<file path="src/rtl/key_encoder_83.sv">
// key_encoder_83: synchronize, debounce and priority-encode eight active-low keys into code/valid with event pulses.
module key_encoder_83 #(
  parameter int CLK_HZ      = 12000000,
  parameter int DEBOUNCE_MS = 20
) (
  input  logic       clk,
  input  logic       rst,
  input  logic [7:0] keys_n,
  output logic [7:0] keys_db,
  output logic [2:0] code,
  output logic       valid,
  output logic       strobe,
  output logic       key_release
);
  localparam int T  = CLK_HZ / 1000;
  localparam int TW = $clog2(T + 1);
  localparam int CW = $clog2(DEBOUNCE_MS) + 1;
  logic [7:0]    sync1, sync2, raw;
  logic [TW-1:0] tick_cnt;
  logic          tick;
  logic [CW-1:0] cnt [8];
  logic [2:0]    nxt_code;
  logic          nxt_valid;
  assign raw  = ~sync2;
  assign tick = tick_cnt == TW'(T - 1);
  always_ff @(posedge clk or negedge rst)
    if (!rst) begin
      sync1 <= '1;
      sync2 <= '1;
      tick_cnt <= '0;
    end else begin
      sync1 <= keys_n;
      sync2 <= sync1;
      tick_cnt <= tick ? '0 : tick_cnt + TW'(1);
    end
  // Any cycle where raw agrees with the debounced state restarts the count.
  always_ff @(posedge clk or negedge rst)
    if (!rst) begin
      keys_db <= '0;
      for (int k = 0; k < 8; k++) cnt[k] <= '0;
    end else begin
      for (int k = 0; k < 8; k++)
        if (raw[k] == keys_db[k]) cnt[k] <= '0;
        else if (tick && cnt[k] == CW'(DEBOUNCE_MS - 1)) begin
          keys_db[k] <= raw[k];
          cnt[k] <= '0;
        end else if (tick) cnt[k] <= cnt[k] + CW'(1);
    end
  always_comb begin
    nxt_code = code;
    for (int k = 0; k < 8; k++) if (keys_db[k]) nxt_code = 3'(k);
    nxt_valid = |keys_db;
  end
  always_ff @(posedge clk or negedge rst)
    if (!rst) begin
      code <= '0;
      valid <= 1'b0;
      strobe <= 1'b0;
      key_release <= 1'b0;
    end else begin
      code <= nxt_code;
      valid <= nxt_valid;
      strobe <= nxt_valid && (!valid || nxt_code != code);
      key_release <= valid && !nxt_valid;
    end
endmodule

</file>
<file path="config.mk">
export PLATFORM = asap7
export DESIGN_NAME = key_encoder_83
export DESIGN_NICKNAME = d
export VERILOG_FILES = /design/src/rtl/key_encoder_83.sv
export SDC_FILE = /design/constraint.sdc
export NUM_CORES = 1
export LEC_CHECK = 0
export BUFFER_PORTS_ARGS = -buffer_cell BUFx4_ASAP7_75t_R
export CAP_MARGIN = 20
export CORE_AREA = 1 1 12.2 12.4
export CORNER = TC
export CTS_BUF_LIST = BUFx8_ASAP7_75t_R
export DETAILED_ROUTE_END_ITERATION = 8
export DIE_AREA = 0 0 13.2 13.4
export GPL_TIMING_DRIVEN = 0
export HOLD_SLACK_MARGIN = 8.0
export PLACE_DENSITY = 0.83
export SLEW_MARGIN = 20
export SYNTH_ARGS = -nofsm -noshare
export SYNTH_HDL_FRONTEND = slang
export SYNTH_SLANG_ARGS = --single-unit
export TNS_END_PERCENT = 30
</file>
<file path="constraint.sdc">
# times in ps, capacitances in fF
create_clock -name clk -period 375 [get_ports clk]
set_clock_uncertainty 10 [all_clocks]
set_input_delay 18.75 -clock clk [delete_from_list [all_inputs] [get_ports clk]]
set_output_delay 18.75 -clock clk [all_outputs]
set_load 0.5 [all_outputs]
</file>
== Word-level counts from Yosys, hierarchy flattened ==
Index checks and enable logic that the tools add are counted.
Cells by class
  add/subtract/negate cells: 9
  multipliers: 0
  div/mod/pow operators: 0
  $lt $le $gt $ge: 0
  eq/ne operators: 18
  shift-type cells: 0
  multiplexer cells: 33
  bitwise operators: 9
  reductions and logical operators: 30
Operators with widths (number)
  2-to-1 mux 6 bit: 24
  adder 6 x 1 -> 6 bit, second input constant: 8
  == test 6 x 5 -> 1 bit, second input constant: 8
  2-to-1 mux 3 bit: 8
  nonzero test 3 bit: 8
  AND reduction 2 bit: 8
  adder 14 x 1 -> 14 bit, second input constant: 1
  == test 14 bit, second input constant: 1
  2-to-1 mux 14 bit: 1
  logical AND 1 bit: 10
  == test 1 bit: 8
  NOT 1 bit: 8
  NOT 8 bit: 1
  OR reduction 8 bit: 1
  != test 3 bit: 1
  logical NOT 1 bit: 2
  logical OR 1 bit: 1
Storage, ports and cells
  bits in registers: 92
  bits in latches: 0
  memory bits (writable): 0
  ROM bits: 0
  output and inout port bits: 14
  word-level logic and storage cells: 122
  memories kept: 0

== Longest topological paths before layout ==
Gate-level depths: netlist (run 1).
  depth in word-level cells: 11
  mapped depth: 7
  mapped depth without buffers: 5

== Worst setup path before layout (run 1) ==
OpenSTA, ideal clock, no wires.
  path type: reg-to-reg
  start: reg tick_cnt[10]
  end: reg cnt[3] (netlist bit)
  setup time: 20.2 ps
  arrival time: 293.8 ps
  data required time: 344.8 ps
  setup slack: 51.0 ps
  stages on the path, launching flop included: 7
  buffers on the path: 1
  period minus slack after synthesis: 324.0 ps
  cell sequence: DFFASRHQNx1 > OR3x1 > OR5x2 > BUFx6f > OR5x1 > NAND2x1 > OA211x2
Between the ends
  longest elaborated chain between the ends: 4
  elaborated cells between the ends (all ways): 5
  those cells by class: 1 x eq/ne; 2 x mux; 2 x reduce/logical
Ends and longest elaborated chain
  from (decl): RTL line 19  | logic [TW-1:0] tick_cnt;
  from (signal assigned): RTL line 34  | tick_cnt <= tick ? '0 : tick_cnt + TW'(1);
  == test 14 bit (*): RTL line 25  | assign tick = tick_cnt == TW'(T - 1);
  logical AND 1 bit: RTL line 44  | else if (tick && cnt[k] == CW'(DEBOUNCE_MS - 1)) begin
  2-to-1 mux 6 bit: RTL line 44
  2-to-1 mux 6 bit: RTL line 43  | if (raw[k] == keys_db[k]) cnt[k] <= '0;
  to (signal, indexed assignment): RTL line 47  | end else if (tick) cnt[k] <= cnt[k] + CW'(1);
  to (decl): RTL line 21  | logic [CW-1:0] cnt [8];
Every way passes the cells marked *; elsewhere a longest branch is shown, timed or not.
A chain may end at the register's enable or synchronous reset.

== Final worst setup path (run 1) ==
  start: reg tick_cnt[0]
  end: reg cnt[7] (netlist bit)
The elaborated chain is that of the path after synthesis.

==> out/summary.md, run 1 <==
In this run the number of H-tree levels came out at 3. After detailed routing, the average wire length per cell comes to 1.80 um. Across all register-to-register paths, the minimum setup slack is 22 ps. The layout has 616 filler cells. Clock slew seen by the registers of the worst setup and hold paths: 22 ps. The top cell types in the final layout, fill and taps aside, are DFFASRHQNx1, TIEHIx1, INVx1, BUFx2, OR4x1. Counting along the longest clock path gives a buffer depth of 2. The min-delay analysis places its worst path in the category input pin to async pin. For the finished layout, the period the worst path requires is 353 ps.

From left edge to right edge, the die measures 13.2 um. The effective utilization at floorplan was 54.4%; the switching power total was 0.000137 W. The tools report the portion of total power attributed to the clock network as 52.2%. Setup repair after global routing left no endpoint under its margin. Max-cap violations in this run came to 0. The hold slack is -2.77 ps, and the global-route usage over all layers is 8.65%. In this run the worst path has a maximum fanout of 10.

The pin count of the biggest net entering global routing came out at 93. The tools report the setup total negative slack as 0 ps. The number of buffers inserted by port buffering is 23, and the total inserted antenna cells is 0. For this design the top-level I/O count stands at 24. The power density over cell area is 5160 mW/mm^2. TritonCTS built the clock tree. The worst register-to-register path begins at tick_cnt[0]$_DFF_PN0_. The count of final max-slew check failures was 0; the switching share of power was 33.1%. After synthesis the cells add up to 67.0 sq um. Once routing completed, OpenROAD measured the worst setup slack at 21.8 ps. The number of warning messages in the yosys log was 1; the DRC violation total after the first TritonRoute iteration was 93. For this design the static power due to leakage is 60.6 nW. Cell type with the highest occurrence count on the critical path: BUFx2. Sequential share of power: 42.2%. The largest individual stage delay along the critical path comes from the cell DFFASRHQNx1.

By startpoint and endpoint, the worst setup path is classified as flip-flop to flip-flop. Of the synthesized area, sequential elements account for 52.1%. The final critical path takes up 94.2% of the cycle.

For the global-route wire length before repair, the log shows 1.99 mm. The residual antenna-violating net count after detailed routing was 0. Detailed placement finished with a half-perimeter wire length of 808 um. For the clock buffer count from CTS, the log shows 9. The remaining design rule violation count is 0.

The mean instance size in the synthesized netlist is 0.157 sq um, and the final weighted congestion in routability-driven placement is 0.552. The logs give 0 for the total of endpoints with negative setup slack in the final report and 380 ps for the arrival time reported for the critical path endpoint. Global routing finished with a remaining overflow of 0. The design internal power is 0.000277 W, and the row count is 41.

The die covers 177 sq um. For the required time at the endpoint of the critical path, the log shows 402 ps. For the number of standard cells in the layout, taps in and fillers out, the log shows 664.

The run finished, with violations left. The vias per cell works out to 6.81. Measured along the y axis, the die boundary spans 13.4 um. Traced cell by cell, the critical path runs through OR5x1, BUFx2, BUFx2, OR3x1, XOR2x2, AND2x2. The largest vdd supply drop is 3.60 mV.

The total instance count after detailed placement is 623. The worst register-to-register path ends at cnt[7]$_DFFE_PN0P_. Counting every instance in the synthesized netlist gives 427. After detailed routing, the total wire length is 1.20 mm.

The flop and latch count out of synthesis works out to 92. For this run, the post-layout net count is 587. Headroom to the max-slew limit came out at 18.8%. In this run, distinct cell masters in the synthesized netlist total 31. The logic gate share of total power is 5.7%, and the share of layout cells above drive strength 1 is 30.4%. The tools report the via count of the first global-routing pass as 4246. The region available for standard cell placement spans 123 sq um. Worst-case setup slack after placement: 32.8 ps. Clock tree synthesis selected as its root buffer the cell BUFx8. The area growth from synthesis to final layout is 20.0%, and the clock network latency to the later pin of the worst-skew pair is 56 ps. The slew at the pin closest to its max-slew limit is 260 ps, and the number of clock sinks is 92. The detailed-router iteration count before antenna repair came out at 4. The type of origin of the critical path was a flip-flop. For this run, the top clock speed supported by timing is 2830 MHz. For the worst flop-to-flop path, the logic depth is 6. The final reports fail on hold timing. The tools report the endpoint kind of the worst setup timing path as a flip-flop. The routed layout has 4523 vias. The final number of hold-violating endpoints was 5. The largest incremental delay on the critical path works out to 79 ps.
==> through the flow <==
stage | util, % | total power, W | instance area (sq um)
final | 65.2 | 0.000414 | 80.4
after global routing | 65.2 | 0.000428 | 80.4
after detailed placement | 61.5 | 0.000199 | 75.7
after floorplan | - | 0.000190 | 70.9
after global placement | 61.5 | 0.000199 | 75.7
after CTS | 65.2 | 0.000415 | 80.4
==> cells in the mapped netlist <==
library cell  instances  area share, %
AND2x2               23            3.0
OA211x2              17            3.0
AND4x1               10            1.5
OR4x2                 1           0.17
BUFx3                 1           0.13
AOI22x1               1           0.22
TIEHIx1               1          0.065
AND3x1               17            2.2
NOR2x1               13            1.7
AO32x1                1           0.17
AO22x1                1           0.20
BUFx4f                1           0.17
OR4x1                27            4.1
XNOR2x1               7            1.8
OA21x2               22            3.4
XOR2x2               14            3.4
OR5x1                 8            1.4
BUFx6f                3           0.65
OR5x2                 1           0.20
NOR3x1                1           0.24
INVx1                53            3.5
XNOR2x2              10            2.4
NAND2x1              20            2.6
OAI21x1              20            3.5
DFFASRHQNx1          92             52
OR3x1                20            2.6
OR2x2                10            1.3
AOI21x1               7            1.2
NOR2x2                1           0.22
AO21x1               15            2.0
BUFx2                 9           0.98
==> worst max-delay path by stage <==
| stage | cells past startpoint | endpoint | from | slack [ps] |
|---|---|---|---|---|
| 2_1_floorplan | 6 | cnt[3]$_DFFE_PN0P_ | tick_cnt[10]$_DFF_PN0_ | 51 |
| 5_1_grt | 6 | cnt[7]$_DFFE_PN0P_ | tick_cnt[0]$_DFF_PN0_ | 18 |
| 6_report | 6 | cnt[7]$_DFFE_PN0P_ | tick_cnt[0]$_DFF_PN0_ | 22 |
| 3_3_place_gp | 6 | cnt[44]$_DFFE_PN0P_ | tick_cnt[10]$_DFF_PN0_ | 35 |
| 3_5_place_dp | 6 | cnt[27]$_DFFE_PN0P_ | tick_cnt[10]$_DFF_PN0_ | 33 |
| 4_1_cts | 6 | cnt[7]$_DFFE_PN0P_ | tick_cnt[0]$_DFF_PN0_ | 28 |
==> cell type report <==
class                      count  area (sq um)  area share (%)
sequential                    92          34.9            43.4
multi-input combinational    267          28.4            35.4
timing repair buffer          48          4.17            5.19
tie                           92          4.02            5.01
tap                           82          2.39            2.98
inverter                      53          2.32            2.89
clock buffer                   9          1.57            1.96
buffer                        14          1.30            1.61
clock inverter                 7          1.27            1.58
==> worst max-delay path: cells and delay by family (launching register included) <==
kind	cells	cell delay, ps
and+or+nand+nor	3	121
xor gates and xnor gates	1	36
DFF	1	79
buffers and inverters	2	84
==> sequential cells by signal (all words and copies together), names as in the netlist <==
register / cells
keys_db: 8
tick_cnt: 14
cnt: 48
code: 3
key_release: 1
valid: 1
sync1: 8
sync2: 8
strobe: 1
==> power by group through the flow <==
stage	clock network [W]	registers [W]	logic, W
2_1_floorplan	0	0.000180	0.00000991
3_3_place_gp	0	0.000180	0.0000187
3_5_place_dp	0	0.000180	0.0000188
4_1_cts	0.000218	0.000175	0.0000230
5_1_grt	0.000228	0.000175	0.0000253
6_report	0.000216	0.000175	0.0000235
==> per-layer routing <==
layer  track usage [%]  part of all wire (%)  routed length, um  up-vias
M2                19.5                    35                415     2523
M4                1.71                   9.7                116       32
M1                   -                     -                  -     1660
M5                3.05                   2.8                 33        0
M7                   0                     0                  0        -
M3                18.2                    53                630      308
M6                   0                     0                  0        0
==> logic make-up after synthesis <==
logic type,share of synthesized area [%]
other,0.0653
flip-flops,52.1
AO/OA/AOI/OAI,13.6
AND/OR/NAND/NOR,21.3
buffers and inverters,5.40
XOR/XNOR,7.58
==> timing repair <==
item,in CTS,in global routing
hold endpoints to repair,70,0
hold buffers,25,0
setup buffers,0,0
gates resized for setup,0,0
(Power assumes the default switching activity.)
==> run 2, diff against run 1 <==
--- a/config.mk
+++ b/config.mk
@@ -12,8 +12,10 @@
 export CTS_BUF_LIST = BUFx8_ASAP7_75t_R
 export DETAILED_ROUTE_END_ITERATION = 8
 export DIE_AREA = 0 0 13.2 13.4
+export GPL_ROUTABILITY_DRIVEN = 0
 export GPL_TIMING_DRIVEN = 0
 export HOLD_SLACK_MARGIN = 8.0
+export MAX_ROUTING_LAYER = M5
 export PLACE_DENSITY = 0.83
 export SLEW_MARGIN = 20
 export SYNTH_ARGS = -nofsm -noshare
==> run 2 against run 1 <==
Against the previous run:
- the flow now finishes without violations
- sequential power is essentially flat
- sequential cell count unchanged
- routed wire length is 0.25% lower
- cell count unchanged
- largest cell class unchanged
- largest power group unchanged
==> out/summary.md, run 2 (synthesis results as in run 1) <==
Worst-case setup slack after placement: 32.8 ps (-0.0478 ps). The number of primary I/O pins was 24 (unchanged); the routed wire length per instance was 1.80 um (-0.25%). The tools report the H-tree depth as 3 (unchanged). The logs give 54.4% (unchanged) for the effective utilization at floorplan and 0 ps (unchanged) for the setup total negative slack. The run finished with clean final reports. The tools report the type of origin of the critical path as a flip-flop. The overall die height is 13.4 um (unchanged), and the count of nets after finishing is 587 (unchanged).

The tools report the number of clock sinks as 92 (unchanged). The via count was 4501 (-0.49%). For the headroom to the max-slew limit, the log shows 26.7% (+8.0 points).

The static leakage was 60.6 nW (unchanged); the HPWL after detailed placement was 808 um (unchanged). The tools report the total inserted antenna cells as 0 (unchanged). Register containing the most flip-flops in the final layout: cnt.

The count of final max-slew check failures came out at 0 (unchanged). The critical-path maximum fanout came out at 10 (unchanged). The run gives 0 (unchanged) as the residual antenna-violating net count after detailed routing. By startpoint and endpoint, the worst setup path is classified as flip-flop to flip-flop.

Remaining design rule violation count: 0 (unchanged). The run gives 11.3% (+2.7 points) as the global-route usage over all layers. The worst setup margin was 20.8 ps (-0.955 ps); the slew at the pin closest to its max-slew limit was 234 ps (-25.5 ps). The global-route wire length before repair came out at 2.00 mm (+0.25%).

The die outline area came out at 177 sq um (unchanged). The post-CTS setup-driven buffer insertion count came out at 0 (unchanged). The area of the core region is 123 sq um (unchanged), and the required time at the endpoint of the critical path is 402 ps (about the same). The share of layout cells above drive strength 1 is 30.4% (unchanged), and the max-capacitance violation count is 0 (unchanged). The number of buffers inserted by port buffering is 23 (unchanged). The total instance count after detailed placement is 623 (unchanged). The run gives 4212 (-0.80%) as the via count of the first global-routing pass. The power density over cell area works out to 5150 mW/mm^2 (-0.16%). The row count came out at 41 (unchanged). The ratio of final minimum period to clock period is 94.4% (+0.25 points), and the clock network latency to the later pin of the worst-skew pair is 57 ps (about the same). The root buffer cell chosen for the clock tree is BUFx8. The worst hold path belongs to the class input pin to async pin. The total global routing overflow came out at 0 (unchanged). The tools report the largest vdd supply drop as 3.59 mV (-0.15%). The run gives 381 ps (about the same) as the arrival time reported for the critical path endpoint. The pin count of the biggest net entering global routing was 93 (unchanged); the vias per cell was 6.78 (-0.49%). In the layout the commonest cells are DFFASRHQNx1, TIEHIx1, INVx1, BUFx2, OR4x1. The achievable frequency is 2820 MHz (-0.27%). The final number of hold-violating endpoints came out at 0 (-5).

The clock buffer count from CTS was 9 (unchanged); the number of standard cells in the layout, taps in and fillers out was 664 (unchanged). Final critical path time including I/O delays and setup: 354 ps (+0.955 ps). The area growth from synthesis to final layout was 20.0% (unchanged). Total of endpoints with negative setup slack in the final report: 0 (unchanged). STA classifies the critical path endpoint as a flip-flop. The largest buffer count on any clock path is 2 (unchanged), and the number of flip-flops under the largest register name is 48 (unchanged).

Detailed-router iteration count before antenna repair: 4 (unchanged). TritonCTS built the clock tree. The clock slew seen by the registers of the worst setup and hold paths is 21 ps (about the same), and the chip width is 13.2 um (unchanged).

Setup repair after global routing left no endpoint under its margin. The cell depth of the worst flop-to-flop path works out to 6 (unchanged). The DRC violation total after the first TritonRoute iteration came out at 105 (+13%). The overall routed net length came out at 1.19 mm (-0.25%). In the final layout, the registers with the most flip-flops are cnt x48, tick_cnt x14.
[run 2: area by class of cell]
class                   count  area, sq um
repair buffers             48         4.17
fillers                   616         42.8
tie cells                  92         4.02
flip-flops and latches     92         34.9
well taps                  82         2.39
inverters                  53         2.32
clock inverters             7         1.27
multi-input cells         267         28.4
clock buffers               9         1.57
plain buffers              14         1.30
[run 2: worst max-delay path, cell delays in order (launching register included)]
cell	delay (ps)
DFFASRHQNx1	79
OR5x1	61
BUFx2	40
BUFx2	45
OR3x1	41
XOR2x2	36
AND2x2	19
[run 2: worst paths after layout]
check                      slack [ps]                   from                   to
max                                21  tick_cnt[0]$_DFF_PN0_   cnt[7]$_DFFE_PN0P_
min                                10                    rst  cnt[36]$_DFFE_PN0P_
max reg2reg                        21  tick_cnt[0]$_DFF_PN0_   cnt[7]$_DFFE_PN0P_
min reg2reg                        36     sync1[6]$_DFF_PN1_   sync2[6]$_DFF_PN1_
max in group asynchronous         235                    rst   sync2[6]$_DFF_PN1_
min in group clk                   11              keys_n[1]   sync1[1]$_DFF_PN1_
[run 2: power breakdown]
group,switching [W],total (W),internal [W],leakage (nW)
Sequential,0.00000132,0.000175,0.000173,13.7
Clock,0.000119,0.000215,0.0000964,3.24
Combinational,0.0000161,0.0000235,0.00000734,43.6
[run 2: per-layer routing]
metal	global-route usage [%]	routed length, um	up-vias
M2	19.7	425	2540
M3	18.3	632	279
M4	1.58	106	24
M1	-	-	1658
M5	2.84	28	0
M7	-	0	-
M6	-	0	0
[run 2: repair_timing]
action	4_1_cts	5_1_grt
gates resized for setup	0	0
hold endpoints to repair	70	0
hold buffers	25	0
[run 2: through the flow]
| stage | hold slack (ps) | utilization [%] | total power (W) | instance area, sq um |
|---|---|---|---|---|
| floorplan | -17.9 | - | 0.000190 | 70.9 |
| global placement | 21.2 | 61.5 | 0.000199 | 75.7 |
| detailed placement | 21.3 | 61.5 | 0.000199 | 75.7 |
| CTS | 9.57 | 65.2 | 0.000415 | 80.4 |
| global route | 8.53 | 65.2 | 0.000428 | 80.4 |
| finish | 9.82 | 65.2 | 0.000414 | 80.4 |
==> run 3, diff against run 2 <==
--- a/config.mk
+++ b/config.mk
@@ -16,7 +16,7 @@
 export GPL_TIMING_DRIVEN = 0
 export HOLD_SLACK_MARGIN = 8.0
 export MAX_ROUTING_LAYER = M5
-export PLACE_DENSITY = 0.83
+export PLACE_DENSITY_LB_ADDON = 0.05
 export SLEW_MARGIN = 20
 export SYNTH_ARGS = -nofsm -noshare
 export SYNTH_HDL_FRONTEND = slang
==> run 3 against run 2 <==
Against the previous run:
- first-iteration DRC count shrank 26%
- register-to-register slack improved by 3 ps
- via count barely moved
==> out/summary.md, run 3 (synthesis results as in run 1) <==
The tools report the count of final max-slew check failures as 0 (unchanged). Headroom to the max-slew limit: 24.9% (-1.8 points). The run gives 41 (unchanged) as the row count. Endpoint kind of the worst setup timing path: a flip-flop.

The run gives 60.2 nW (-0.72%) as the static leakage. For the final design area excluding fillers, the log shows 79.7 sq um (-0.83%). The register with the most flip-flops in the final layout is cnt. Final critical path time including I/O delays and setup: 352 ps (-2.59 ps). The logs give 123 sq um (unchanged) for the area of the core region and 2840 MHz (+0.74%) for the achievable frequency. The total of endpoints with negative setup slack in the final report was 0 (unchanged). The number of standard cells in the layout, taps in and fillers out was 664 (unchanged); the critical-path maximum fanout was 10 (unchanged). The tools report the clock network latency to the later pin of the worst-skew pair as 54 ps (-3 ps). TritonCTS built the clock tree. The sequential cell area was 34.9 sq um (unchanged). The tools report the via count of the first global-routing pass as 4129 (-2.0%). For the DRC violation total after the first TritonRoute iteration, the log shows 78 (-26%). The tools report the cell chosen for the clock root as BUFx8. The tools report the largest vdd supply drop as 3.15 mV (-12%). For the residual antenna-violating net count after detailed routing, the log shows 0 (unchanged). The total inserted antenna cells was 0 (unchanged). The share of layout cells above drive strength 1 is 29.7% (-0.69 points). For the max-capacitance violation count, the log shows 0 (unchanged). The arrival time reported for the critical path endpoint came out at 378 ps (-3 ps). Slew at the pin closest to its max-slew limit: 240 ps (+5.74 ps). The clock slew seen by the registers of the worst setup and hold paths was 17 ps (-4 ps). The clock buffer count from CTS is 9 (unchanged), and the required time at the endpoint of the critical path is 401 ps (about the same).

Setup repair after global routing left no endpoint under its margin. The tools report the global-route wire length before repair as 2.00 mm (-0.10%). The number of buffers inserted by port buffering was 23 (unchanged); the chip width was 13.2 um (unchanged). The run gives 1.21 mm (+1.3%) as the overall routed net length. The number of primary I/O pins is 24 (unchanged). The detailed-router iteration count before antenna repair was 3 (-1); the total instance count after detailed placement was 623 (unchanged). The worst setup margin was 23.4 ps (+2.59 ps). The pin count of the biggest net entering global routing was 93 (unchanged). Effective utilization at floorplan: 54.4% (unchanged).

The worst setup path is of the flip-flop to flip-flop kind. For the total global routing overflow, the log shows 0 (unchanged). The number of fill cells is 646 (+4.9%), and the power density over cell area is 4960 mW/mm^2 (-3.6%). The tools report the worst-case setup slack after placement as 29.1 ps (-3.70 ps). The run gives 11.4% (+0.12 points) as the global-route usage over all layers.

The largest buffer count on any clock path was 2 (unchanged); the count of nets after finishing was 587 (unchanged). H-tree depth: 3 (unchanged). STA classifies the critical path startpoint as a flip-flop. Final number of hold-violating endpoints: 0 (unchanged). The ratio of final minimum period to clock period was 93.8% (-0.69 points).

The vias per cell came out at 6.78 (about the same). Remaining design rule violation count: 0 (unchanged). The HPWL after detailed placement is 815 um (+0.92%), and the routed wire length per instance is 1.82 um (+1.3%).

The largest registers in the layout are cnt x48, tick_cnt x14. Area growth from synthesis to final layout: 19.0%. In the layout the commonest cells are DFFASRHQNx1, TIEHIx1, INVx1, BUFx2, OR4x1.

Area of placed instances: 75.7 sq um (unchanged). The run finished with clean final reports. The run gives 10.3 ps (+0.467 ps) as the hold slack. The run gives 4503 (+0.044%) as the via count. The area of the multi-input gates was 28.4 sq um (unchanged). The path class of the tightest hold or removal check is input pin to async pin. The number of clock sinks was 92 (unchanged).

The setup total negative slack was 0 ps (unchanged). The overall die height is 13.4 um (unchanged), and the number of flip-flops under the largest register name is 48 (unchanged). The run gives 177 sq um (unchanged) as the die outline area.
[run 3: cell count changes in the layout (fill, tap and decap cells not counted), sizes merged]
cell / previous run / this run
BUF: 71 / 73
CKINVDC: 2 / 0
[run 3: per-layer routing]
metal	vias up	wire length, um	GRT usage, %
M1	1659	-	-
M2	2570	471	20.2
M3	250	618	17.9
M4	24	90	2.03
M5	0	28	2.84
M6	0	0	-
M7	-	0	-
[run 3: per-stage QoR]
| stage | power [W] | utilization (%) |
|---|---|---|
| finish | 0.000395 | 64.7 |
| global route | 0.000409 | 64.7 |
| CTS | 0.000398 | 64.7 |
| detailed placement | 0.000199 | 61.5 |
| global placement | 0.000199 | 61.5 |
| floorplan | 0.000190 | - |
[run 3: path summary, 6_finish.rpt]
path	from	end	slack, ps	cells past startpoint
min	rst	cnt[44]$_DFFE_PN0P_	10	2
max reg2reg	tick_cnt[10]$_DFF_PN0_	cnt[38]$_DFFE_PN0P_	23	6
max	tick_cnt[10]$_DFF_PN0_	cnt[38]$_DFFE_PN0P_	23	6
max in group asynchronous	rst	sync2[3]$_DFF_PN1_	230	2
min reg2reg	sync1[7]$_DFF_PN1_	sync2[7]$_DFF_PN1_	33	1
min in group clk	keys_n[3]	sync1[3]$_DFF_PN1_	13	4
[run 3: timing repair]
item	in CTS	in global routing
hold buffers	25	0
setup endpoints to repair	0	0
resized for setup	0	0
setup buffers	0	0
hold endpoints to repair	30	0
[run 3: worst max-delay path, cell delays in order, from the launching register on]
cell,delay [ps]
DFFASRHQNx1,73
OR3x1,43
OR5x2,74
NOR2x2,34
BUFx4f,38
AND4x1,34
OA21x2,21
[run 3: power breakdown]
group          internal, W  switching [W]
Clock             0.000102      0.0000941
Sequential        0.000174     0.00000133
Combinational   0.00000734      0.0000161
Total             0.000284       0.000111
[run 3: cell type report]
class	count	area share, %
well taps	82	3.00
clock buffers	11	2.42
plain buffers	14	1.63
clock inverters	5	0.311
inverters	53	2.91
flip-flops and latches	92	43.8
tie cells	92	5.05
repair buffers	48	5.23
multi-input cells	267	35.7
